Note: the PDK is modified. The flow below ran on IHP SG13G2 with a modified .lib file, in which the cells' delays, pin capacitances and power were randomly rescaled. The results are therefore not those of the original IHP SG13G2. The other PDK files (.lef, .gds, wire RC) are unchanged.

### config.mk
export PLATFORM = ihp-sg13g2
export DESIGN_NAME = uart_matrix_cfg
export DESIGN_NICKNAME = d
export VERILOG_FILES = /design/src/rtl/uart_matrix_pkg.sv /design/src/rtl/uart_matrix_cfg_respq.sv /design/src/rtl/uart_matrix_cfg.sv
export SDC_FILE = /design/constraint.sdc
export NUM_CORES = 1
export LEC_CHECK = 0
export BUFFER_PORTS_ARGS = -buffer_cell sg13g2_buf_2
export CORE_MARGIN = 20
export CORE_UTILIZATION = 48
export DETAILED_ROUTE_END_ITERATION = 16
export LIB_FILES = /design/modified/sg13g2_stdcell_typ_1p20V_25C.lib
export MAX_ROUTING_LAYER = Metal4
export PLACE_DENSITY = 0.78
export SKIP_CTS_REPAIR_TIMING = 1
export SYNTH_ARGS = -nofsm -noshare
export SYNTH_HDL_FRONTEND = slang
export SYNTH_SLANG_ARGS = --single-unit
export TNS_END_PERCENT = 5
### constraint.sdc
create_clock -name clk -period 0.95 [get_ports clk]
set_input_delay 0.1425 -clock clk [delete_from_list [all_inputs] [get_ports clk]]
set_output_delay 0.1425 -clock clk [all_outputs]
set_load 0.01 [all_outputs]
### src/rtl/uart_matrix_pkg.sv
// Shared constants and state encoding for the uart_matrix configuration controller.
// No ports; imported by uart_matrix_cfg.
package uart_matrix_pkg;

   localparam logic [7:0] SYNC      = 8'hA5;
   localparam logic [7:0] CMD_WRITE = 8'h01;
   localparam logic [7:0] CMD_CLEAR = 8'h02;
   localparam logic [7:0] CMD_READ  = 8'h03;
   localparam logic [7:0] ACK       = 8'h06;
   localparam logic [7:0] NAK       = 8'h15;

   typedef enum logic [2:0] {
      ST_IDLE,
      ST_CMD,
      ST_ROW,
      ST_DATA,
      ST_CHK,
      ST_CLEAR,
      ST_RESP
   } state_t;

endpackage

### src/rtl/uart_matrix_cfg_respq.sv
// Response byte queue for uart_matrix_cfg. Loaded in one shot with up to DEPTH
// bytes (byte 0 in push_data[7:0] goes out first), drained one byte per cycle.
// Ports:
//   clk, reset       clock, synchronous active-high reset
//   push             load push_data/push_len (only issued while the queue is empty)
//   push_data        DEPTH bytes, first byte in the low bits
//   push_len         number of valid bytes in push_data
//   en               drain permitted this cycle
//   full             downstream FIFO full; stalls draining
//   data, cke        head byte and its write strobe
//   empty            no bytes left
module uart_matrix_cfg_respq #(
   parameter int DEPTH = 2
) (
   input  logic                         clk,
   input  logic                         reset,
   input  logic                         push,
   input  logic [DEPTH*8-1:0]           push_data,
   input  logic [$clog2(DEPTH+1)-1:0]   push_len,
   input  logic                         en,
   input  logic                         full,
   output logic [7:0]                   data,
   output logic                         cke,
   output logic                         empty
);
   localparam int LW = $clog2(DEPTH + 1);

   logic [7:0]    q [DEPTH];
   logic [LW-1:0] cnt;

   assign empty = (cnt == '0);
   assign cke   = en && !empty && !full;
   assign data  = q[0];

   always_ff @(posedge clk) begin
      if (reset) begin
         cnt <= '0;
         for (int i = 0; i < DEPTH; i++) q[i] <= '0;
      end else if (push) begin
         cnt <= push_len;
         for (int i = 0; i < DEPTH; i++) q[i] <= push_data[i*8 +: 8];
      end else if (cke) begin
         cnt <= cnt - LW'(1);
         for (int i = 0; i < DEPTH - 1; i++) q[i] <= q[i+1];
         q[DEPTH-1] <= '0;
      end
   end

endmodule

### src/rtl/uart_matrix_cfg.sv
// Configuration controller for uart_matrix. Parses framed host commands
// (A5, CMD, ROW, [data bytes LSB first], CHK) and programs the routing LUT,
// keeping a shadow copy for readback; answers with ACK/NAK/readback bytes.
// Ports:
//   clk, reset          clock, synchronous active-high reset
//   in_data, in_cke     host byte and its strobe
//   lut_addr/data/cke   LUT row write port towards uart_matrix
//   resp, resp_cke      response byte and write strobe to the host TX FIFO
//   resp_full           TX FIFO full, holds responses back
//   busy                high while clearing or responding (input bytes dropped)
//   overrun             sticky: a byte was dropped while busy
//
// state | meaning
// IDLE  | hunting for the sync byte
// CMD   | waiting for the command byte
// ROW   | waiting for the row byte
// DATA  | collecting row data bytes
// CHK   | waiting for the checksum, then act on the frame
// CLEAR | zeroing LUT rows 1..m-1 (row 0 is written on leaving CHK)
// RESP  | draining the response queue
module uart_matrix_cfg #(
   parameter int m       = 8,
   parameter int n       = 8,
   parameter int TIMEOUT = 100000
) (
   input  logic         clk,
   input  logic         reset,
   input  logic [7:0]   in_data,
   input  logic         in_cke,
   output logic [m-1:0] lut_addr,
   output logic [n-1:0] lut_data,
   output logic         lut_cke,
   output logic [7:0]   resp,
   output logic         resp_cke,
   input  logic         resp_full,
   output logic         busy,
   output logic         overrun
);
   import uart_matrix_pkg::*;

   localparam int NB = (n + 7) / 8;
   localparam int QD = NB + 1;
   localparam int RW = NB * 8;
   localparam int LW = $clog2(QD + 1);
   localparam int AW = (m > 1) ? $clog2(m) : 1;
   localparam int CW = (NB > 1) ? $clog2(NB) : 1;
   localparam int TW = $clog2(TIMEOUT + 1);

   state_t          state, state_nxt;
   logic [7:0]      cmd, cmd_nxt, row, row_nxt, chk, chk_nxt;
   logic [n-1:0]    data, data_nxt;
   logic [CW-1:0]   bcnt, bcnt_nxt;
   logic [TW-1:0]   tmo, tmo_nxt;
   logic [AW-1:0]   clr, clr_nxt;
   logic            lut_cke_nxt;
   logic [m-1:0]    lut_addr_nxt;
   logic [n-1:0]    lut_data_nxt;
   logic [n-1:0]    shadow [m];
   logic            sh_we;
   logic [AW-1:0]   sh_idx;
   logic [n-1:0]    sh_wd;
   logic            push;
   logic [QD*8-1:0] push_data;
   logic [LW-1:0]   push_len;
   logic            q_empty;
   logic [RW-1:0]   rd_bytes;
   logic [7:0]      rd_xor;

   assign busy = (state == ST_CLEAR) || (state == ST_RESP);

   always_comb begin
      state_nxt    = state;
      cmd_nxt      = cmd;
      row_nxt      = row;
      chk_nxt      = chk;
      data_nxt     = data;
      bcnt_nxt     = bcnt;
      tmo_nxt      = tmo;
      clr_nxt      = clr;
      lut_cke_nxt  = 1'b0;
      lut_addr_nxt = lut_addr;
      lut_data_nxt = lut_data;
      sh_we        = 1'b0;
      sh_idx       = row[AW-1:0];
      sh_wd        = data;
      push         = 1'b0;
      push_data    = '0;
      push_len     = '0;

      rd_bytes = RW'(shadow[row[AW-1:0]]);
      rd_xor   = '0;
      for (int i = 0; i < NB; i++) rd_xor = rd_xor ^ rd_bytes[i*8 +: 8];

      // Inter-byte timeout: any byte reloads, silence counts down to an abandon.
      if (state inside {ST_CMD, ST_ROW, ST_DATA, ST_CHK}) begin
         if (in_cke)            tmo_nxt   = TW'(TIMEOUT - 1);
         else if (tmo == '0)    state_nxt = ST_IDLE;
         else                   tmo_nxt   = tmo - TW'(1);
      end

      case (state)
         ST_IDLE: if (in_cke && in_data == SYNC) begin
            state_nxt = ST_CMD;
            tmo_nxt   = TW'(TIMEOUT - 1);
         end
         ST_CMD: if (in_cke) begin
            cmd_nxt = in_data;
            chk_nxt = in_data;
            if (in_data == CMD_WRITE || in_data == CMD_CLEAR || in_data == CMD_READ) begin
               state_nxt = ST_ROW;
            end else begin
               push      = 1'b1;
               push_data = (QD*8)'(NAK);
               push_len  = LW'(1);
               state_nxt = ST_RESP;
            end
         end
         ST_ROW: if (in_cke) begin
            row_nxt = in_data;
            chk_nxt = chk ^ in_data;
            if (cmd == CMD_WRITE) begin
               bcnt_nxt  = '0;
               data_nxt  = '0;
               state_nxt = ST_DATA;
            end else begin
               state_nxt = ST_CHK;
            end
         end
         ST_DATA: if (in_cke) begin
            chk_nxt = chk ^ in_data;
            // Bits beyond n-1 in the last byte simply have no destination.
            for (int b = 0; b < n; b++)
               if (b / 8 == int'(bcnt)) data_nxt[b] = in_data[b % 8];
            if (int'(bcnt) == NB - 1) state_nxt = ST_CHK;
            else                      bcnt_nxt  = bcnt + CW'(1);
         end
         ST_CHK: if (in_cke) begin
            state_nxt = ST_RESP;
            push      = 1'b1;
            push_data = (QD*8)'(ACK);
            push_len  = LW'(1);
            if (in_data != chk || (cmd != CMD_CLEAR && int'(row) >= m)) begin
               push_data = (QD*8)'(NAK);
            end else if (cmd == CMD_WRITE) begin
               lut_cke_nxt  = 1'b1;
               lut_addr_nxt = m'(row);
               lut_data_nxt = data;
               sh_we        = 1'b1;
            end else if (cmd == CMD_CLEAR) begin
               // Row 0 goes out now so the first lut_cke follows the CHK strobe directly.
               lut_cke_nxt  = 1'b1;
               lut_addr_nxt = '0;
               lut_data_nxt = '0;
               sh_we        = 1'b1;
               sh_idx       = '0;
               sh_wd        = '0;
               if (m > 1) begin
                  push      = 1'b0;
                  clr_nxt   = AW'(1);
                  state_nxt = ST_CLEAR;
               end
            end else begin
               push_data = {rd_xor, rd_bytes};
               push_len  = LW'(QD);
            end
         end
         ST_CLEAR: begin
            lut_cke_nxt  = 1'b1;
            lut_addr_nxt = m'(clr);
            lut_data_nxt = '0;
            sh_we        = 1'b1;
            sh_idx       = clr;
            sh_wd        = '0;
            if (int'(clr) == m - 1) begin
               push      = 1'b1;
               push_data = (QD*8)'(ACK);
               push_len  = LW'(1);
               state_nxt = ST_RESP;
            end else begin
               clr_nxt = clr + AW'(1);
            end
         end
         ST_RESP: if (q_empty) state_nxt = ST_IDLE;
         default: state_nxt = ST_IDLE;
      endcase
   end

   always_ff @(posedge clk) begin
      if (reset) begin
         state    <= ST_IDLE;
         cmd      <= '0;
         row      <= '0;
         chk      <= '0;
         data     <= '0;
         bcnt     <= '0;
         tmo      <= '0;
         clr      <= '0;
         lut_cke  <= 1'b0;
         lut_addr <= '0;
         lut_data <= '0;
         overrun  <= 1'b0;
         for (int i = 0; i < m; i++) shadow[i] <= '0;
      end else begin
         state    <= state_nxt;
         cmd      <= cmd_nxt;
         row      <= row_nxt;
         chk      <= chk_nxt;
         data     <= data_nxt;
         bcnt     <= bcnt_nxt;
         tmo      <= tmo_nxt;
         clr      <= clr_nxt;
         lut_cke  <= lut_cke_nxt;
         lut_addr <= lut_addr_nxt;
         lut_data <= lut_data_nxt;
         overrun  <= overrun | (in_cke & busy);
         if (sh_we) shadow[sh_idx] <= sh_wd;
      end
   end

   // Draining waits while a LUT write is on the bus so responses trail the last write.
   uart_matrix_cfg_respq #(.DEPTH(QD)) u_respq (
      .clk       (clk),
      .reset     (reset),
      .push      (push),
      .push_data (push_data),
      .push_len  (push_len),
      .en        (state == ST_RESP && !lut_cke),
      .full      (resp_full),
      .data      (resp),
      .cke       (resp_cke),
      .empty     (q_empty)
   );

endmodule

### ihp-sg13g2_excerpts/config.mk
# Some lines of ihp-sg13g2/config.mk
# A value set with ?= is a default, which the design's own settings replace.
export DONT_USE_CELLS += \
sg13g2_lgcp_1 \
sg13g2_sighold \
sg13g2_slgcp_1 \
sg13g2_dfrbp_2
export MIN_ROUTING_LAYER    ?= Metal2
export MAX_ROUTING_LAYER    ?= Metal5
### ihp-sg13g2_excerpts/tech.lef
# Some lines of ihp-sg13g2/lef/sg13g2_tech.lef
LAYER Metal1
  TYPE ROUTING ;
  DIRECTION HORIZONTAL ;
  PITCH 0.42 ;
  WIDTH 0.16 ;
END Metal1
LAYER Metal2
  TYPE ROUTING ;
  DIRECTION VERTICAL ;
  PITCH 0.48 ;
  WIDTH 0.20 ;
END Metal2
LAYER Metal3
  TYPE ROUTING ;
  DIRECTION HORIZONTAL ;
  PITCH 0.42 ;
  WIDTH 0.20 ;
END Metal3
LAYER Metal4
  TYPE ROUTING ;
  DIRECTION VERTICAL ;
  PITCH 0.48 ;
  WIDTH 0.20 ;
END Metal4
LAYER Metal5
  TYPE ROUTING ;
  DIRECTION HORIZONTAL ;
  PITCH 0.42 ;
  WIDTH 0.20 ;
END Metal5
# Some lines of ihp-sg13g2/lef/sg13g2_stdcell.lef
SITE CoreSite
  CLASS CORE ;
  SIZE 0.48 BY 3.78 ;
END CoreSite
### ihp-sg13g2_excerpts/setRC.tcl
# Some lines of ihp-sg13g2/setRC.tcl
# kohm/um and pF/um, for estimates until the routed wires are extracted.
set_layer_rc -layer Metal2 -resistance 2.53519E-03 -capacitance 1.69121E-04
set_layer_rc -layer Metal3 -resistance 1.54329E-03 -capacitance 1.82832E-04
set_layer_rc -layer Metal4 -resistance 6.31424E-04 -capacitance 1.66454E-04
set_layer_rc -layer Metal5 -resistance 6.84051E-04 -capacitance 8.57431E-05
set_wire_rc -signal -resistance 2.07259E-03 -capacitance 1.73072E-04
set_wire_rc -clock -resistance 2.48603E-03 -capacitance 1.44812E-04
### ihp-sg13g2_excerpts/modified/cells.lib
/* Modified .lib (not the original IHP SG13G2 values) */
/* An excerpt, not the whole library; the values are the modified ones that the flow read. It holds,
   for a selection of cell families, the type with the most total area after synthesis of the first
   run. It also covers part of the worst setup path after synthesis of the first run. Delay tables
   are given for some arcs of that path, cut to the rows and columns near its slews and loads. Where
   several tables fit an arc's edges, the slowest sets its delay; tables that set no delay on this
   path are left out. Further tables are examples, with their first few index points only.
   Everything else is left out. */
/* /design/modified/sg13g2_stdcell_typ_1p20V_25C.lib (modified) */
library (sg13g2_stdcell_typ_1p20V_25C) {
  delay_model : table_lookup;
  capacitive_load_unit (1,pf);
  leakage_power_unit : "1pW";
  time_unit : "1ns";
  voltage_unit : "1V";
  nom_voltage : 1.2;
  power_lut_template (POWER_7x7ds1) {
    variable_1 : input_transition_time;
    variable_2 : total_output_net_capacitance;
  }
  lu_table_template (TIMING_DELAY_7x7ds1) {
    variable_1 : input_net_transition;
    variable_2 : total_output_net_capacitance;
  }
  power_lut_template (passive_POWER_7x1ds1) {
    variable_1 : input_transition_time;
  }
  cell (sg13g2_a21o_2) {
    area : 14.5152;
    pin (X) {
      direction : "output";
      function : "((A1*A2)+B1)";
      max_capacitance : 0.6;
      timing () {
        related_pin : "A1";
        timing_sense : positive_unate;
        timing_type : combinational;
        when : "!B1";
        cell_rise (TIMING_DELAY_7x7ds1) {
          index_1 ("0.0186, 0.0966");
          index_2 ("0.001, 0.0468, 0.078");
          values ( \
            "0.0656435, 0.124444, 0.158", \
            "0.0942484, 0.153496, 0.187016" \
          );
        }
      }
    }
    pin (A1) {
      direction : "input";
      capacitance : 0.00269582;
    }
    pin (A2) {
      direction : "input";
      capacitance : 0.00268991;
    }
    pin (B1) {
      direction : "input";
      capacitance : 0.00255613;
    }
  }
  cell (sg13g2_a21oi_1) {
    area : 9.072;
    cell_leakage_power : 299.93;
    pin (Y) {
      direction : "output";
      function : "!((A1*A2)+B1)";
      max_capacitance : 0.3;
    }
    pin (A1) {
      direction : "input";
      capacitance : 0.00280295;
    }
    pin (A2) {
      direction : "input";
      capacitance : 0.00283603;
    }
    pin (B1) {
      direction : "input";
      capacitance : 0.00267681;
    }
  }
  cell (sg13g2_and2_1) {
    area : 9.072;
    cell_leakage_power : 284.853;
    pin (X) {
      direction : "output";
      function : "(A*B)";
      max_capacitance : 0.3;
    }
    pin (A) {
      direction : "input";
      capacitance : 0.00325448;
    }
    pin (B) {
      direction : "input";
      capacitance : 0.00324623;
    }
  }
  cell (sg13g2_and4_1) {
    area : 14.5152;
    pin (X) {
      direction : "output";
      function : "(A*B*C*D)";
      max_capacitance : 0.3;
      timing () {
        related_pin : "C";
        timing_sense : positive_unate;
        timing_type : combinational;
        cell_rise (TIMING_DELAY_7x7ds1) {
          index_1 ("0.0186, 0.0966");
          index_2 ("0.001, 0.0234, 0.039");
          values ( \
            "0.107185, 0.172925, 0.208569", \
            "0.129548, 0.195516, 0.231413" \
          );
        }
      }
    }
    pin (A) {
      direction : "input";
      capacitance : 0.00303331;
    }
    pin (B) {
      direction : "input";
      capacitance : 0.00319461;
    }
    pin (C) {
      direction : "input";
      capacitance : 0.00318872;
    }
    pin (D) {
      direction : "input";
      capacitance : 0.00319891;
    }
  }
  cell (sg13g2_buf_1) {
    area : 7.2576;
    cell_leakage_power : 143.412;
    pin (X) {
      direction : "output";
      function : "A";
      max_capacitance : 0.3;
    }
    pin (A) {
      direction : "input";
      capacitance : 0.00228602;
    }
  }
  cell (sg13g2_buf_8) {
    area : 23.5872;
    pin (X) {
      direction : "output";
      function : "A";
      max_capacitance : 2.4;
      timing () {
        related_pin : "A";
        timing_sense : positive_unate;
        timing_type : combinational;
        cell_fall (TIMING_DELAY_7x7ds1) {
          index_1 ("0.0186, 0.0966, 0.174");
          index_2 ("0.001, 0.1872");
          values ( \
            "0.0466502, 0.0951522", \
            "0.0741465, 0.123544", \
            "0.0924534, 0.143452" \
          );
        }
      }
    }
    pin (A) {
      direction : "input";
      capacitance : 0.00865144;
    }
  }
  cell (sg13g2_dfrbpq_1) {
    area : 48.9888;
    cell_leakage_power : 1255.87;
    pin (Q) {
      direction : "output";
      function : "IQ";
      max_capacitance : 0.3;
      timing () {
        related_pin : "CLK";
        timing_sense : non_unate;
        timing_type : rising_edge;
        cell_rise (TIMING_DELAY_7x7ds1) {
          index_1 ("0.0186, 0.0966, 0.174");
          index_2 ("0.001, 0.0234, 0.039");
          values ( \
            "0.0953503, 0.135149, 0.161572", \
            "0.118269, 0.158418, 0.184912", \
            "0.133927, 0.174003, 0.200489" \
          );
        }
      }
    }
    pin (CLK) {
      direction : "input";
      capacitance : 0.00299125;
      internal_power () {
        rise_power (passive_POWER_7x1ds1) {
          index_1 ("0.0186, 0.0966, 0.174");
          values ( \
            "0.0225355, 0.0217474, 0.0218013" \
          );
        }
      }
    }
    pin (D) {
      direction : "input";
      capacitance : 0.00153319;
    }
    pin (RESET_B) {
      direction : "input";
      capacitance : 0.00549359;
    }
    ff (IQ,IQN) {
      clear : "RESET_B'";
      clocked_on : "CLK";
      next_state : "D";
    }
  }
  cell (sg13g2_inv_1) {
    area : 5.4432;
    cell_leakage_power : 102.065;
    pin (Y) {
      direction : "output";
      function : "!(A)";
      max_capacitance : 0.3;
      timing () {
        related_pin : "A";
        timing_sense : negative_unate;
        timing_type : combinational;
        cell_rise (TIMING_DELAY_7x7ds1) {
          index_1 ("0.0186, 0.0966");
          index_2 ("0.001, 0.0234");
          values ( \
            "0.0180969, 0.0747093", \
            "0.0350534, 0.112094" \
          );
        }
      }
    }
    pin (A) {
      direction : "input";
      capacitance : 0.00301082;
    }
  }
  cell (sg13g2_mux2_1) {
    area : 18.144;
    cell_leakage_power : 391.679;
    pin (X) {
      direction : "output";
      function : "(!S*A0)+(S*A1)";
      max_capacitance : 0.3;
      timing () {
        related_pin : "S";
        timing_sense : negative_unate;
        timing_type : combinational;
        when : "(A0 * !A1)";
        cell_fall (TIMING_DELAY_7x7ds1) {
          index_1 ("0.0186, 0.0966");
          index_2 ("0.001, 0.0234");
          values ( \
            "0.102569, 0.151466", \
            "0.127274, 0.176118" \
          );
        }
      }
      internal_power () {
        related_pin : "S";
        rise_power (POWER_7x7ds1) {
          index_1 ("0.0186, 0.0966, 0.174");
          index_2 ("0.001, 0.0234, 0.039");
          values ( \
            "0.014069, 0.0146589, 0.0147015", \
            "0.0139274, 0.0144874, 0.014578", \
            "0.0138791, 0.0143293, 0.0144248" \
          );
        }
      }
    }
    pin (A0) {
      direction : "input";
      capacitance : 0.0025303;
    }
    pin (A1) {
      direction : "input";
      capacitance : 0.002625;
    }
    pin (S) {
      direction : "input";
      capacitance : 0.00459578;
    }
  }
  cell (sg13g2_nand2_1) {
    area : 7.2576;
    cell_leakage_power : 125.931;
    pin (Y) {
      direction : "output";
      function : "!(A*B)";
      max_capacitance : 0.3;
      timing () {
        related_pin : "A";
        timing_sense : negative_unate;
        timing_type : combinational;
        cell_rise (TIMING_DELAY_7x7ds1) {
          index_1 ("0.0186, 0.0966, 0.174");
          index_2 ("0.001, 0.0234");
          values ( \
            "0.0136308, 0.0521162", \
            "0.0262234, 0.0777078", \
            "0.0325076, 0.0979848" \
          );
        }
      }
    }
    pin (A) {
      direction : "input";
      capacitance : 0.00363627;
    }
    pin (B) {
      direction : "input";
      capacitance : 0.00375243;
    }
  }
  cell (sg13g2_nor2b_1) {
    area : 9.072;
    cell_leakage_power : 213.623;
    pin (Y) {
      direction : "output";
      function : "!(A+!B_N)";
      max_capacitance : 0.3;
      internal_power () {
        related_pin : "B_N";
        rise_power (POWER_7x7ds1) {
          index_1 ("0.0186, 0.0966, 0.174");
          index_2 ("0.001, 0.0234, 0.039");
          values ( \
            "0.00467145, 0.00485052, 0.00483774", \
            "0.00456478, 0.004794, 0.0048943", \
            "0.00452907, 0.00473961, 0.00474692" \
          );
        }
      }
    }
    pin (A) {
      direction : "input";
      capacitance : 0.00301118;
    }
    pin (B_N) {
      direction : "input";
      capacitance : 0.00233391;
    }
  }
  cell (sg13g2_nor4_1) {
    area : 10.8864;
    pin (Y) {
      direction : "output";
      function : "!(A+B+C+D)";
      max_capacitance : 0.3;
      timing () {
        related_pin : "A";
        timing_sense : negative_unate;
        timing_type : combinational;
        cell_rise (TIMING_DELAY_7x7ds1) {
          index_1 ("0.0186, 0.0966");
          index_2 ("0.001, 0.0234");
          values ( \
            "0.0602524, 0.198953", \
            "0.0734037, 0.21251" \
          );
        }
      }
    }
    pin (A) {
      direction : "input";
      capacitance : 0.00307635;
    }
    pin (B) {
      direction : "input";
      capacitance : 0.00309309;
    }
    pin (C) {
      direction : "input";
      capacitance : 0.0030615;
    }
    pin (D) {
      direction : "input";
      capacitance : 0.00291757;
    }
  }
  cell (sg13g2_o21ai_1) {
    area : 9.072;
    cell_leakage_power : 184.894;
    pin (Y) {
      direction : "output";
      function : "!((A1+A2)*B1)";
      max_capacitance : 0.3;
      timing () {
        related_pin : "A1";
        timing_sense : negative_unate;
        timing_type : combinational;
        cell_rise (TIMING_DELAY_7x7ds1) {
          index_1 ("0.0186, 0.0966, 0.174");
          index_2 ("0.001, 0.0234");
          values ( \
            "0.0394365, 0.13194", \
            "0.0562555, 0.151059", \
            "0.0671916, 0.167421" \
          );
        }
      }
    }
    pin (A1) {
      direction : "input";
      capacitance : 0.00461902;
    }
    pin (A2) {
      direction : "input";
      capacitance : 0.00457662;
    }
    pin (B1) {
      direction : "input";
      capacitance : 0.00439719;
    }
  }
  cell (sg13g2_or2_1) {
    area : 9.072;
    cell_leakage_power : 183.832;
    pin (X) {
      direction : "output";
      function : "(A+B)";
      max_capacitance : 0.3;
      timing () {
        related_pin : "A";
        timing_sense : positive_unate;
        timing_type : combinational;
        cell_rise (TIMING_DELAY_7x7ds1) {
          index_1 ("0.0186, 0.0966");
          index_2 ("0.001, 0.0234, 0.039");
          values ( \
            "0.0326927, 0.0709578, 0.0961489", \
            "0.0542476, 0.0928162, 0.118038" \
          );
        }
      }
    }
    pin (A) {
      direction : "input";
      capacitance : 0.00232062;
    }
    pin (B) {
      direction : "input";
      capacitance : 0.00215929;
    }
  }
  cell (sg13g2_tiehi) {
    area : 7.2576;
    cell_leakage_power : 81.2925;
    pin (L_HI) {
      direction : "output";
      function : "1";
    }
  }
  cell (sg13g2_xor2_1) {
    area : 14.5152;
    cell_leakage_power : 345.608;
    pin (X) {
      direction : "output";
      function : "(A^B)";
      max_capacitance : 0.3;
      timing () {
        related_pin : "B";
        timing_sense : positive_unate;
        timing_type : combinational;
        when : "!A";
        cell_fall (TIMING_DELAY_7x7ds1) {
          index_1 ("0.0186, 0.0966, 0.174");
          index_2 ("0.001, 0.0234");
          values ( \
            "0.0558655, 0.0978944", \
            "0.0774028, 0.120428", \
            "0.0920688, 0.136177" \
          );
        }
      }
    }
    pin (A) {
      direction : "input";
      capacitance : 0.0053431;
    }
    pin (B) {
      direction : "input";
      capacitance : 0.00477612;
    }
  }
}
The following results are with the modified .lib, not the original.
# --- Word-level counts from Yosys, hierarchy flattened ---
# Memory sizes are Yosys's and may differ from the RTL's. A register that Yosys moved wholly into a read port is not among the register bits.
# Index checks and enable logic that the tools add are counted.
word_totals:
  memories: 2
  ram_bits: 80
  latch_bits: 0
  register_bits: 76
  word_cells: 202
  out_inout_bits: 28
  rom_bits: 0
classes:
  bitwise_logic: 7
  muxes: 119
  addsub: 4
  n_div: 0
  n_eq_ne: 27
  multipliers: 0
  reduce_logical: 29
  shift: 0
  n_lt_le_gt_ge: 1
mem_list:
  columns: ["name", "words", "width", "rd", "rd_clocked_by_memory_dff", "write_ports", "line", "text"]
  rows:
  - ["shadow", 8, 8, 1, 1, 8, "uart_matrix_cfg.sv:58", "logic [n-1:0] shadow [m];"]
  - ["u_respq.q", 2, 8, 2, 0, 2, "uart_matrix_cfg_respq.sv:28", "logic [7:0] q [DEPTH];"]
op_table:
  columns: ["operator", "count"]
  rows:
  - ["$mux 8", 21]
  - ["$mux 17", 5]
  - ["$pmux 8 s2", 5]
  - ["$mux 3", 26]
  - ["$mux 16", 4]
  - ["$pmux 16 s3", 1]
  - ["$mux 1", 39]
  - ["$eq 8x2->1 const B", 3]
  - ["$pmux 3 s7", 1]
  - ["$mux 2", 9]
  - ["$logic_not 17->1", 1]
  - ["$sub 17x1->17 const B", 1]
  - ["$eq 8x1->1 const B", 2]
  - ["$ne 2x2->1 const B", 8]
  - ["$pmux 3 s2", 2]
  - ["$mux 5", 2]
  - ["$eq 3x3->1 const B", 3]
  - ["$eq 8x8->1 const B", 1]
  - ["$ge 8x4->1 const B", 1]
  - ["$ne 8x2->1 const B", 1]
  - ["$ne 8x8->1", 1]
  - ["$reduce_and 4->1", 2]
  - ["$reduce_bool 2->1", 4]
  - ["$reduce_or 8->1", 1]
  - ["other kinds (24)", 43]

# --- Depth between registers and ports, before layout ---
# Gate-level depths: netlist of the first run.
depth:
  word_depth: 11
  depth_mapped: 11
  depth_no_buf: 6

# --- By module ---
# A second synthesis of the first run with hierarchy kept.
unflattened:
  cells_unflattened: 885
  area_unflattened_um2: 15275.0
by_module_without_submodules:
  columns: ["module", "cells_each", "seq_area_each_um2", "instances", "area_per_inst_um2"]
  rows:
  - ["uart_matrix_cfg", 780, 6858.4, 1, 13545.9]
  - ["uart_matrix_cfg_respq", 105, 881.8, 1, 1729.1]

# --- Worst setup path after synthesis of the first run ---
# OpenSTA, ideal clock, no wires.
synth_timing:
  path_kind: "input port to flip-flop"
  startpoint: "input in_data[4]"
  endpoint: "memory shadow[1][0]"
  cell_stages: 9
  n_path_buf: 3
  arrival_time_ps: 936
  setup_slack_ps: -58
  required_ps: 878
  path_cell_list: "buf_8 -> xor2_1 -> nor4_1 -> and3_1 -> buf_8 -> a21o_2 -> and4_1 -> buf_8 -> mux2_1"
synth_rtl:
  columns: ["item", "line", "text"]
  rows:
  - ["start: declaration", "uart_matrix_cfg.sv:28", "input logic [7:0] in_data,"]
  - ["end: declaration", "uart_matrix_cfg.sv:58", null]

# --- The excerpt's cells in the synthesized netlist of the first run ---
synth_cell_usage:
  columns: ["lib_cell", "count", "total_area_um2"]
  rows:
  - ["dfrbpq_1", 158, 7740.2]
  - ["mux2_1", 72, 1306.4]
  - ["nor2b_1", 76, 689.5]
  - ["a21oi_1", 62, 562.5]
  - ["nand2_1", 74, 537.1]
  - ["buf_1", 47, 341.1]
  - ["o21ai_1", 30, 272.2]
  - ["and2_1", 28, 254.0]
  - ["buf_8", 8, 188.7]
  - ["inv_1", 30, 163.3]
  - ["xor2_1", 11, 159.7]
  - ["nor4_1", 11, 119.8]
  - ["or2_1", 10, 90.7]
  - ["and4_1", 3, 43.5]
  - ["a21o_2", 1, 14.5]
  - ["tiehi", 1, 7.3]
  - ["types not in the excerpt (21)", 270, 3309.0]
  - ["all cells", 892, 15799.4]

# --- Cell delays on the worst setup path before layout of the first run ---
# OpenSTA, ideal clock, no wires.
synth_launch:
  path_kind: "input port to flip-flop"
  input_arrival_ns: 0.1425
synth_path_arcs:
  columns: ["lib_cell", "pins", "edges", "in_slew_ns", "output_load_pF", "cell_delay_ns"]
  rows:
  - ["buf_8", "A -> X", "fall -> fall", 0.0000, 0.0219, 0.0455]
  - ["xor2_1", "B -> X", "fall -> fall", 0.0172, 0.0062, 0.0653]
  - ["nor4_1", "A -> Y", "fall -> rise", 0.0395, 0.0111, 0.1262]
  - ["and3_1", "A -> X", "rise -> rise", 0.1270, 0.0088, 0.1244]
  - ["buf_8", "A -> X", "rise -> rise", 0.0444, 0.0246, 0.0575]
  - ["a21o_2", "A1 -> X", "rise -> rise", 0.0199, 0.0072, 0.0740]
  - ["and4_1", "C -> X", "rise -> rise", 0.0256, 0.0088, 0.1321]
  - ["buf_8", "A -> X", "rise -> rise", 0.0484, 0.0371, 0.0625]
  - ["mux2_1", "S -> X", "rise -> fall", 0.0245, 0.0015, 0.1056]
synth_path_end:
  arrival_time_ns: 0.9357
  required_ns: 0.8775
  setup_slack_ns: -0.0582

The following results are with the modified .lib, not the original.
==> results.yml, run 1 <==
global_routing:
  grt_pass1_wl_mm: 47.8
  gr-total-overflow: 0
  antenna_found_initial: 0
  grt_max_degree: 17
  grt_pass1_vias: 7348
  grt_usage_pct: 11.7
setup_path:
  path_max_fanout: 8
  crit_arrival_ns: 1.18
  worstSetupStartpoint: "chk[1]"
  worstSetupPathType: "reg2reg"
  r2r-start: "chk[1]"
  reg2reg_depth: 9
  start_kind: "flop"
  rr_endpoint: "shadow[0][6]"
  cp-end-kind: "flop"
  rrSetupSlack_ns: -0.04
  worstPathRequired_ns: 1.14
cts:
  cts_buffers: 49
  cts_tree: "built"
  cts-root-buf: "buf_8"
  h-tree-depth: 5
  cts_sinks: 158
  path_clk_slew_ns: 0.02
  insertion_delay_ns: 0.27
  ctsLongestPathBuffers: 3
die:
  core_area_sq_um: 32100
  ios: 40
  start_util_pct: 49.1
  dieArea_sq_um: 49000
  chipHeight_um: 221
  rows: 47
  die_w_um: 221
  tap-cell-count: 0
logic_synthesis:
  synth.avg_cell_area_sq_um: 17.7
  synth_cell_types: 37
  synthFlopType: "dfrbpq_1"
  netlist_area_sq_um: 15800
  synth_area_leaders: "dfrbpq_1, mux2_1, nor2b_1"
  synth_top_area_share_pct: 49.0
  seq_area_frac_synth_pct: 49.0
  ys_warn_count: 1
  postSynthCellCount: 892
  synth_top_area_cell: "dfrbpq_1"
  ys_ff_latch: 158
power:
  combinationalPowerShare_pct: 1.3
  switchingPower_mw: 2.54
  p_seq_share_pct: 67.9
  power_density_nw_per_um2: 1390
  pwr-share-clk_pct: 30.8
  leakagePower_nw: 1380
  p_sw_share_pct: 9.35
  internal-power_mw: 24.6
  vdd_drop_max_v: 0.0167
routing:
  vias: 7132
  firstDrtPassIters: 5
  drc: 0
  wl_per_cell_um: 25.4
  drt_iter0_drc: 345
  wl_mm: 30.6
  ant_nets: 0
  routed_via_density: 5.93
placed_design:
  dp_worst_setup_slack_ns: -0.120
  dpl.hpwl_mm: 22.4
  gp_congestion: 0.625
  portBuffers: 39
finish:
  largestRegisters: "shadow (64), tmo (17), u_respq.q (16)"
  drive_gt1_share_pct: 13.7
  area_growth_pct: 24.1
  top_register: "shadow"
  antenna_cells: 0
  postLayoutCoreUtil_pct: 61.0
  largest_reg_flops: 64
  final_common_cell: "tiehi"
  final_cell_mix: "tiehi, dfrbpq_1, buf_1, nor2b_1, nand2_1"
  nNetsFinal: 1215
sta:
  clock.fmax_ghz: 1.01
  drv_fanout: 1
  period_minus_slack_ns: 0.992
  slew-limit-headroom_pct: 92.4
  period_share_pct: 104
  worst_slack_ns: -0.0425
  hold_viol: 0
  fin_skew_ns: 0.00666
  tightest_slew_ns: 0.192
  rsz0062_at_grt: "yes"
  finalSetupViolCount: 33
  report.final.slew_viol_count: 0
outcome:
  violations: "fanout limit, setup timing"
  status: "complete, but fails checks"
min_path:
  hp-class: "in2reg"
  min_to: "shadow[1][7]"
  hold_depth: 3
  worstHoldStart: "reset"
flow_run:
  drv_cap: 0
==> metrics by stage <==
step           power, mW  TNS, ns  instances  cell area [sq um]  hold WS [ns]
6_report            27.2   -0.581       1203              19600        0.0893
3_3_place_gp        18.9    -5.59       1135              17700         0.166
4_1_cts             27.2   -0.965       1187              19200        0.0721
2_1_floorplan       18.8   -0.190       1049              17000         0.168
3_5_place_dp        18.9    -7.76       1136              17700         0.168
5_1_grt             27.6    -2.49       1203              19600        0.0721
==> power by group through the flow <==
stage               Sequential, mW  Combinational [mW]  Clock [mW]
floorplan                     18.5               0.235           0
global placement              18.5               0.319           0
detailed placement            18.5               0.325           0
CTS                           18.4               0.327        8.43
global route                  18.4               0.394        8.76
finish                        18.4               0.357        8.38
==> cell type report <==
type / count / area [sq um]
Clock buffer: 49 / 1500
Inverter: 30 / 176
Clock inverter: 2 / 10.9
Multi-Input combinational cell: 610 / 7010
Timing Repair Buffer: 196 / 2010
Tie cell: 158 / 1150
Fill cell: 1638 / 12500
Sequential cell: 158 / 7750
==> how the worst max path moves through the flow <==
stage          slack [ns]               to  cells past startpoint
4_1_cts             -0.20         resp_cke                      7
5_1_grt             -0.09     shadow[0][4]                      9
6_report            -0.04     shadow[0][6]                      9
3_5_place_dp        -0.12  u_respq.q[0][3]                     10
2_1_floorplan       -0.02     shadow[1][0]                     10
3_3_place_gp        -0.09  u_respq.q[0][6]                     10
==> cells in the mapped netlist, types with 3 or more instances <==
cell type and count:
a21o_1 24, a21oi_1 62, a221oi_1 12, a22oi_1 11, and2_1 28, and3_1 17, and4_1 3, buf_1 47
buf_2 28, buf_4 10, buf_8 8, dfrbpq_1 158, inv_1 30, mux2_1 72, mux4_1 16, nand2_1 74
nand2b_1 6, nand3_1 27, nand3b_1 6, nand4_1 9, nor2_1 57, nor2b_1 76, nor3_1 20, nor4_1 11
nor4_2 5, o21ai_1 30, or2_1 10, or3_1 3, or4_1 6, xnor2_1 9, xor2_1 11
==> logic make-up (layout without fill, tap and decap cells) <==
group                     count (synthesis)  in the layout  share of synthesized area (%)
AOI/OAI and AO/OA                       141            141                           9.25
xor gates and xnor gates                 20             20                           1.84
buffers and inverters                   123            277                           6.91
DFF                                     158            158                           49.0
muxes                                    88             88                           12.1
other                                     1            158                         0.0459
and+or+nand+nor                         361            361                           20.8
==> worst max-delay path, cell delays in order (launching register included) <==
cell and delay (ns):
dfrbpq_2 0.11, xor2_1 0.07, buf_2 0.07, nor4_2 0.08, and3_2 0.17, a21o_2 0.10, buf_1 0.05, nand3_1 0.07
buf_4 0.10, mux2_1 0.10
==> metal layers <==
layer	vias to the layer above	global-route usage (%)	wire length, um
Metal5	-	-	0
Metal4	0	0.0633	1050
Metal1	3664	-	-
Metal2	3285	20.9	15900
Metal3	183	13.5	13600
(Power assumes the default switching activity.)
==> run 2, diff against run 1 <==
==> constraint.sdc (replaced) <==
create_clock -name clk -period 0.87 [get_ports clk]
set_input_delay 0.1305 -clock clk [delete_from_list [all_inputs] [get_ports clk]]
set_output_delay 0.1305 -clock clk [all_outputs]
set_load 0.01 [all_outputs]
The following results are with the modified .lib, not the original.
==> run 2 against run 1 <==
The run still ends with fanout limit, setup timing unresolved; utilization grew 0.62 points; hold slack got worse by 0.0025 ns; sequential share of layout area is 0.41 points lower; global-route usage shrank 0.12 points; final cell count rose by 3.1%; clock skew grew 0.0020 ns; power increased by 9.1%; flip-flop and latch count stayed put; clock power grew 9.2%; final area rose by 1.0%; critical path type is now reg2out; largest power group unchanged.
==> results.yml, run 2 (synthesis results as in run 1) <==
outcome:
  status: "complete, but fails checks"
  violations: "fanout limit, setup timing"
setup_path:
  reg2reg_depth: 8
  start_kind: "flop"
  path_max_fanout: 7
  r2r-start: "chk[5]"
  rrSetupSlack_ns: -0.09
  worstPathRequired_ns: 0.74
  rr_endpoint: "shadow[1][4]"
  worstSetupPathType: "reg2out"
  crit_arrival_ns: 0.85
  cp-end-kind: "primary output"
global_routing:
  gr-total-overflow: 0
  grt_usage_pct: 11.5
  antenna_found_initial: 0
  grt_pass1_vias: 7291
  grt_max_degree: 17
  grt_pass1_wl_mm: 47.5
routing:
  routed_via_density: 5.68
  firstDrtPassIters: 5
  drc: 0
  drt_iter0_drc: 446
  vias: 7046
  wl_mm: 30.3
  ant_nets: 0
  wl_per_cell_um: 24.4
die:
  ios: 40
  dieArea_sq_um: 49000
  die_w_um: 221
  rows: 47
  core_area_sq_um: 32100
  start_util_pct: 49.1
  tap-cell-count: 0
  chipHeight_um: 221
min_path:
  hold_depth: 5
  hp-class: "in2reg"
  min_to: "u_respq.q[0][1]"
  worstHoldStart: "resp_full"
sta:
  finalSetupViolCount: 90
  period_minus_slack_ns: 0.981
  report.final.slew_viol_count: 0
  hold_viol: 0
  drv_fanout: 1
  clock.fmax_ghz: 1.02
  setup_tns_ns: -4.24
  worst_slack_ns: -0.111
  tightest_slew_ns: 0.180
  slew-limit-headroom_pct: 92.8
  fin_skew_ns: 0.00868
  rsz0062_at_grt: "yes"
  period_share_pct: 113
finish:
  largestRegisters: "shadow (64), tmo (17), u_respq.q (16)"
  drive_gt1_share_pct: 14.8
  ff_latch_area_sq_um: 7750
  largest_reg_flops: 64
  final_common_cell: "tiehi"
  final_cell_mix: "tiehi, dfrbpq_1, buf_1, nor2b_1, nand2_1"
  multiInputGateArea_sq_um: 7050
  fillers: 1623
  top_register: "shadow"
  nNetsFinal: 1252
  area_growth_pct: 25.4
  antenna_cells: 0
  stdcell_count: 1240
  postLayoutCoreUtil_pct: 61.6
placed_design:
  portBuffers: 39
  dp.cells: 1177
  dpl.hpwl_mm: 22.9
  gp_congestion: 0.627
cts:
  path_clk_slew_ns: 0.02
  cts_sinks: 158
  cts_tree: "built"
  ctsLongestPathBuffers: 3
  cts-root-buf: "buf_8"
  insertion_delay_ns: 0.27
  cts_buffers: 49
  h-tree-depth: 5
flow_run:
  drv_cap: 0
power:
  power_mw: 29.6
  power_density_nw_per_um2: 1500
  vdd_drop_max_v: 0.0229
  leakagePower_nw: 1360
[run 2: cell types whose count changed in the layout (fill, tap and decap cells not counted), sizes merged]
cell	change
buf	+37
[run 2: how the worst max path moves through the flow]
| stage | startpoint | endpoint | slack (ns) | depth (start not counted) |
|---|---|---|---|---|
| 4_1_cts | state[2] | resp_cke | -0.32 | 7 |
| 3_5_place_dp | in_data[5] | shadow[1][6] | -0.17 | 9 |
| 3_3_place_gp | in_data[5] | u_respq.q[0][6] | -0.16 | 10 |
| 2_1_floorplan | state[1] | shadow[1][0] | -0.11 | 10 |
| 5_1_grt | state[0] | resp_cke | -0.17 | 7 |
| 6_report | state[0] | resp_cke | -0.11 | 7 |
[run 2: cell type report]
| class | count | area share, % |
|---|---|---|
| sequential | 158 | 39.1 |
| multi-input combinational | 610 | 35.6 |
| timing repair buffer | 233 | 11.0 |
| clock buffer | 49 | 7.59 |
| tie | 158 | 5.79 |
| inverter | 30 | 0.852 |
| clock inverter | 2 | 0.0550 |
[run 2: metal layers]
| metal | GRT usage, % | vias up | wire length [um] |
|---|---|---|---|
| Metal5 | - | - | 0 |
| Metal4 | 0.0905 | 0 | 891 |
| Metal3 | 13.3 | 196 | 13500 |
| Metal2 | 20.7 | 3111 | 15900 |
| Metal1 | - | 3739 | - |
[run 2: metrics by stage]
stage               area, sq um  hold slack, ns  worst slack (ns)
floorplan                 17000           0.168            -0.108
global placement          18000           0.164            -0.162
detailed placement        18000           0.167            -0.165
CTS                       19500          0.0811            -0.320
global route              19800          0.0799            -0.169
finish                    19800          0.0868            -0.111
[run 2: power by group]
part | internal, mW | switching [mW] | total (mW)
combinational | 0.107 | 0.267 | 0.374
sequential | 20.1 | 0.00198 | 20.1
clock | 6.64 | 2.51 | 9.15
total | 26.9 | 2.78 | 29.6
[run 2: critical path, stage by stage (launching register included)]
cell      delay (ns)
dfrbpq_1        0.11
buf_4           0.07
inv_4           0.03
nand4_1         0.11
nor3_2          0.10
buf_8           0.07
buf_8           0.05
buf_8           0.04
==> run 3, diff against run 2 <==
--- a/config.mk
+++ b/config.mk
@@ -12,6 +12,7 @@
 export LIB_FILES = /design/modified/sg13g2_stdcell_typ_1p20V_25C.lib
 export MAX_ROUTING_LAYER = Metal4
 export PLACE_DENSITY = 0.78
+export RECOVER_POWER = 100
 export SKIP_CTS_REPAIR_TIMING = 1
 export SYNTH_ARGS = -nofsm -noshare
 export SYNTH_HDL_FRONTEND = slang
The following results are with the modified .lib, not the original.
==> run 3 against run 2 <==
The flow still finishes with violations (fanout limit, setup timing); sequential share of layout area increased by 0.15 points; largest power group unchanged; non-clock buffer count did not move; critical path type unchanged; clock skew about the same; highest routed layer unchanged; largest cell class unchanged; wire length barely moved; final cell count stayed put; critical path depth stayed put.
==> results.yml, run 3 (synthesis results as in run 1) <==
sta:
  slew-limit-headroom_pct: 93.2
  rsz0062_at_grt: "yes"
  finalSetupViolCount: 91
  clock.fmax_ghz: 1.02
  drv_fanout: 1
  period_share_pct: 113
  report.final.slew_viol_count: 0
  tightest_slew_ns: 0.171
  fin_hold_ws_ns: 0.0843
  setup_tns_ns: -5.00
  worst_slack_ns: -0.110
  fin_skew_ns: 0.00877
  period_minus_slack_ns: 0.980
  hold_viol: 0
die:
  dieArea_sq_um: 49000
  ios: 40
  tap-cell-count: 0
  rows: 47
  start_util_pct: 49.1
  core_area_sq_um: 32100
  chipHeight_um: 221
  die_w_um: 221
outcome:
  violations: "fanout limit, setup timing"
  status: "complete, but fails checks"
setup_path:
  path_max_fanout: 8
  cpLargestDelayFamily: "buffers and inverters"
  worstPathRequired_ns: 0.74
  start_kind: "flop"
  path_common_cell: "buf_8"
  crit_buf_inv: 5
  crit_path_max_incr_delay_ns: 0.12
  cp-end-kind: "primary output"
  worstSetupPathType: "reg2out"
  critPathSlowestCell: "dfrbpq_2"
  path_cells: "buf_8 > buf_16 > nand4_1 > nor3_2 > buf_8 > buf_8 > buf_8"
  crit_arrival_ns: 0.85
global_routing:
  grt_usage_pct: 11.5
  gr-total-overflow: 0
  grt_use_metal3_pct: 13.3
  grt.busiest_layer: "Metal2"
  grtUsagemetal4_pct: 0.0905
  grt_pass1_wl_mm: 47.5
  antenna_found_initial: 0
  grt_max_degree: 17
  grt_use_metal2_pct: 20.7
  grt_pass1_vias: 7291
finish:
  antenna_cells: 0
  fillers: 1632
  nNetsFinal: 1252
  final_common_cell: "buf_1"
  drive_gt1_share_pct: 12.2
  largestRegisters: "shadow (64), tmo (17), u_respq.q (16)"
  area_growth_pct: 24.9
  largest_reg_flops: 64
  top_register: "shadow"
  final_cell_mix: "buf_1, tiehi, dfrbpq_1, nor2b_1, nand2_1"
cts:
  cts_tree: "built"
  cts_sinks: 158
  cts-root-buf: "buf_8"
  h-tree-depth: 5
  insertion_delay_ns: 0.27
  path_clk_slew_ns: 0.02
  ctsLongestPathBuffers: 3
  cts_buffers: 49
power:
  vdd_drop_max_v: 0.0229
  leakagePower_nw: 1370
  power_mw: 29.7
  power_density_nw_per_um2: 1500
routing:
  wl_per_cell_um: 24.4
  firstDrtPassIters: 4
  drc: 0
  wl_mm: 30.3
  drt_iter0_drc: 391
  routed_via_density: 5.68
  ant_nets: 0
  vias: 7039
placed_design:
  gp_congestion: 0.627
  dpl.hpwl_mm: 22.9
  portBuffers: 39
flow_run:
  drv_cap: 0
min_path:
  hp-class: "in2reg"
run 3: cell count changes in the layout (fill, tap and decap cells not counted):
cell,change
dfrbpq_1,+1
dfrbpq_2,-1
and2_2,-1
nor2_1,+2
buf_8,-1
and2_1,+1
buf_4,-1
nor2_2,-2
buf_1,+28
buf_2,-26
run 3: worst min-delay path, delay by kind of cell:
family                 cells  cell delay [ns]
AO/OA/AOI/OAI              2             0.08
buffers and inverters      2             0.10
AND/OR/NAND/NOR            1             0.02
run 3: worst paths after layout:
path / start / slack [ns] / to / cells past startpoint
worst max register to register: chk[5] / -0.09 / shadow[1][4] / 8
worst min-delay path: resp_full / 0.08 / u_respq.q[0][1] / 5
worst min register to register: lut_data[6] / 0.17 / lut_data[6] / 2
worst max-delay path: state[2] / -0.11 / resp_cke / 7
run 3: area by class of cell:
class,count,area [sq um],share of cell area [%]
repair buffers,233,2110,10.7
flip-flops and latches,158,7750,39.3
clock inverters,2,10.9,0.0552
multi-input cells,610,7040,35.7
tie cells,158,1150,5.81
clock buffers,49,1500,7.62
inverters,30,169,0.855
run 3: power breakdown:
part	internal, mW	switching, mW
Sequential	20.1	0.00197
Clock	6.64	2.52
Combinational	0.107	0.267
Total	26.9	2.78
run 3: per-layer routing:
layer	vias up	wire length (um)
Metal5	-	0
Metal2	3121	16000
Metal3	180	13500
Metal1	3738	-
Metal4	0	847
run 3: through the flow:
| step | cell area (sq um) | worst slack, ns | cells | util, % |
|---|---|---|---|---|
| 3_3_place_gp | 18000 | -0.162 | 1177 | 55.9 |
| 6_report | 19700 | -0.110 | 1240 | 61.4 |
| 5_1_grt | 19700 | -0.163 | 1240 | 61.4 |
| 4_1_cts | 19500 | -0.320 | 1228 | 60.6 |
| 3_5_place_dp | 18000 | -0.165 | 1177 | 55.9 |
| 2_1_floorplan | 17000 | -0.108 | 1049 | - |
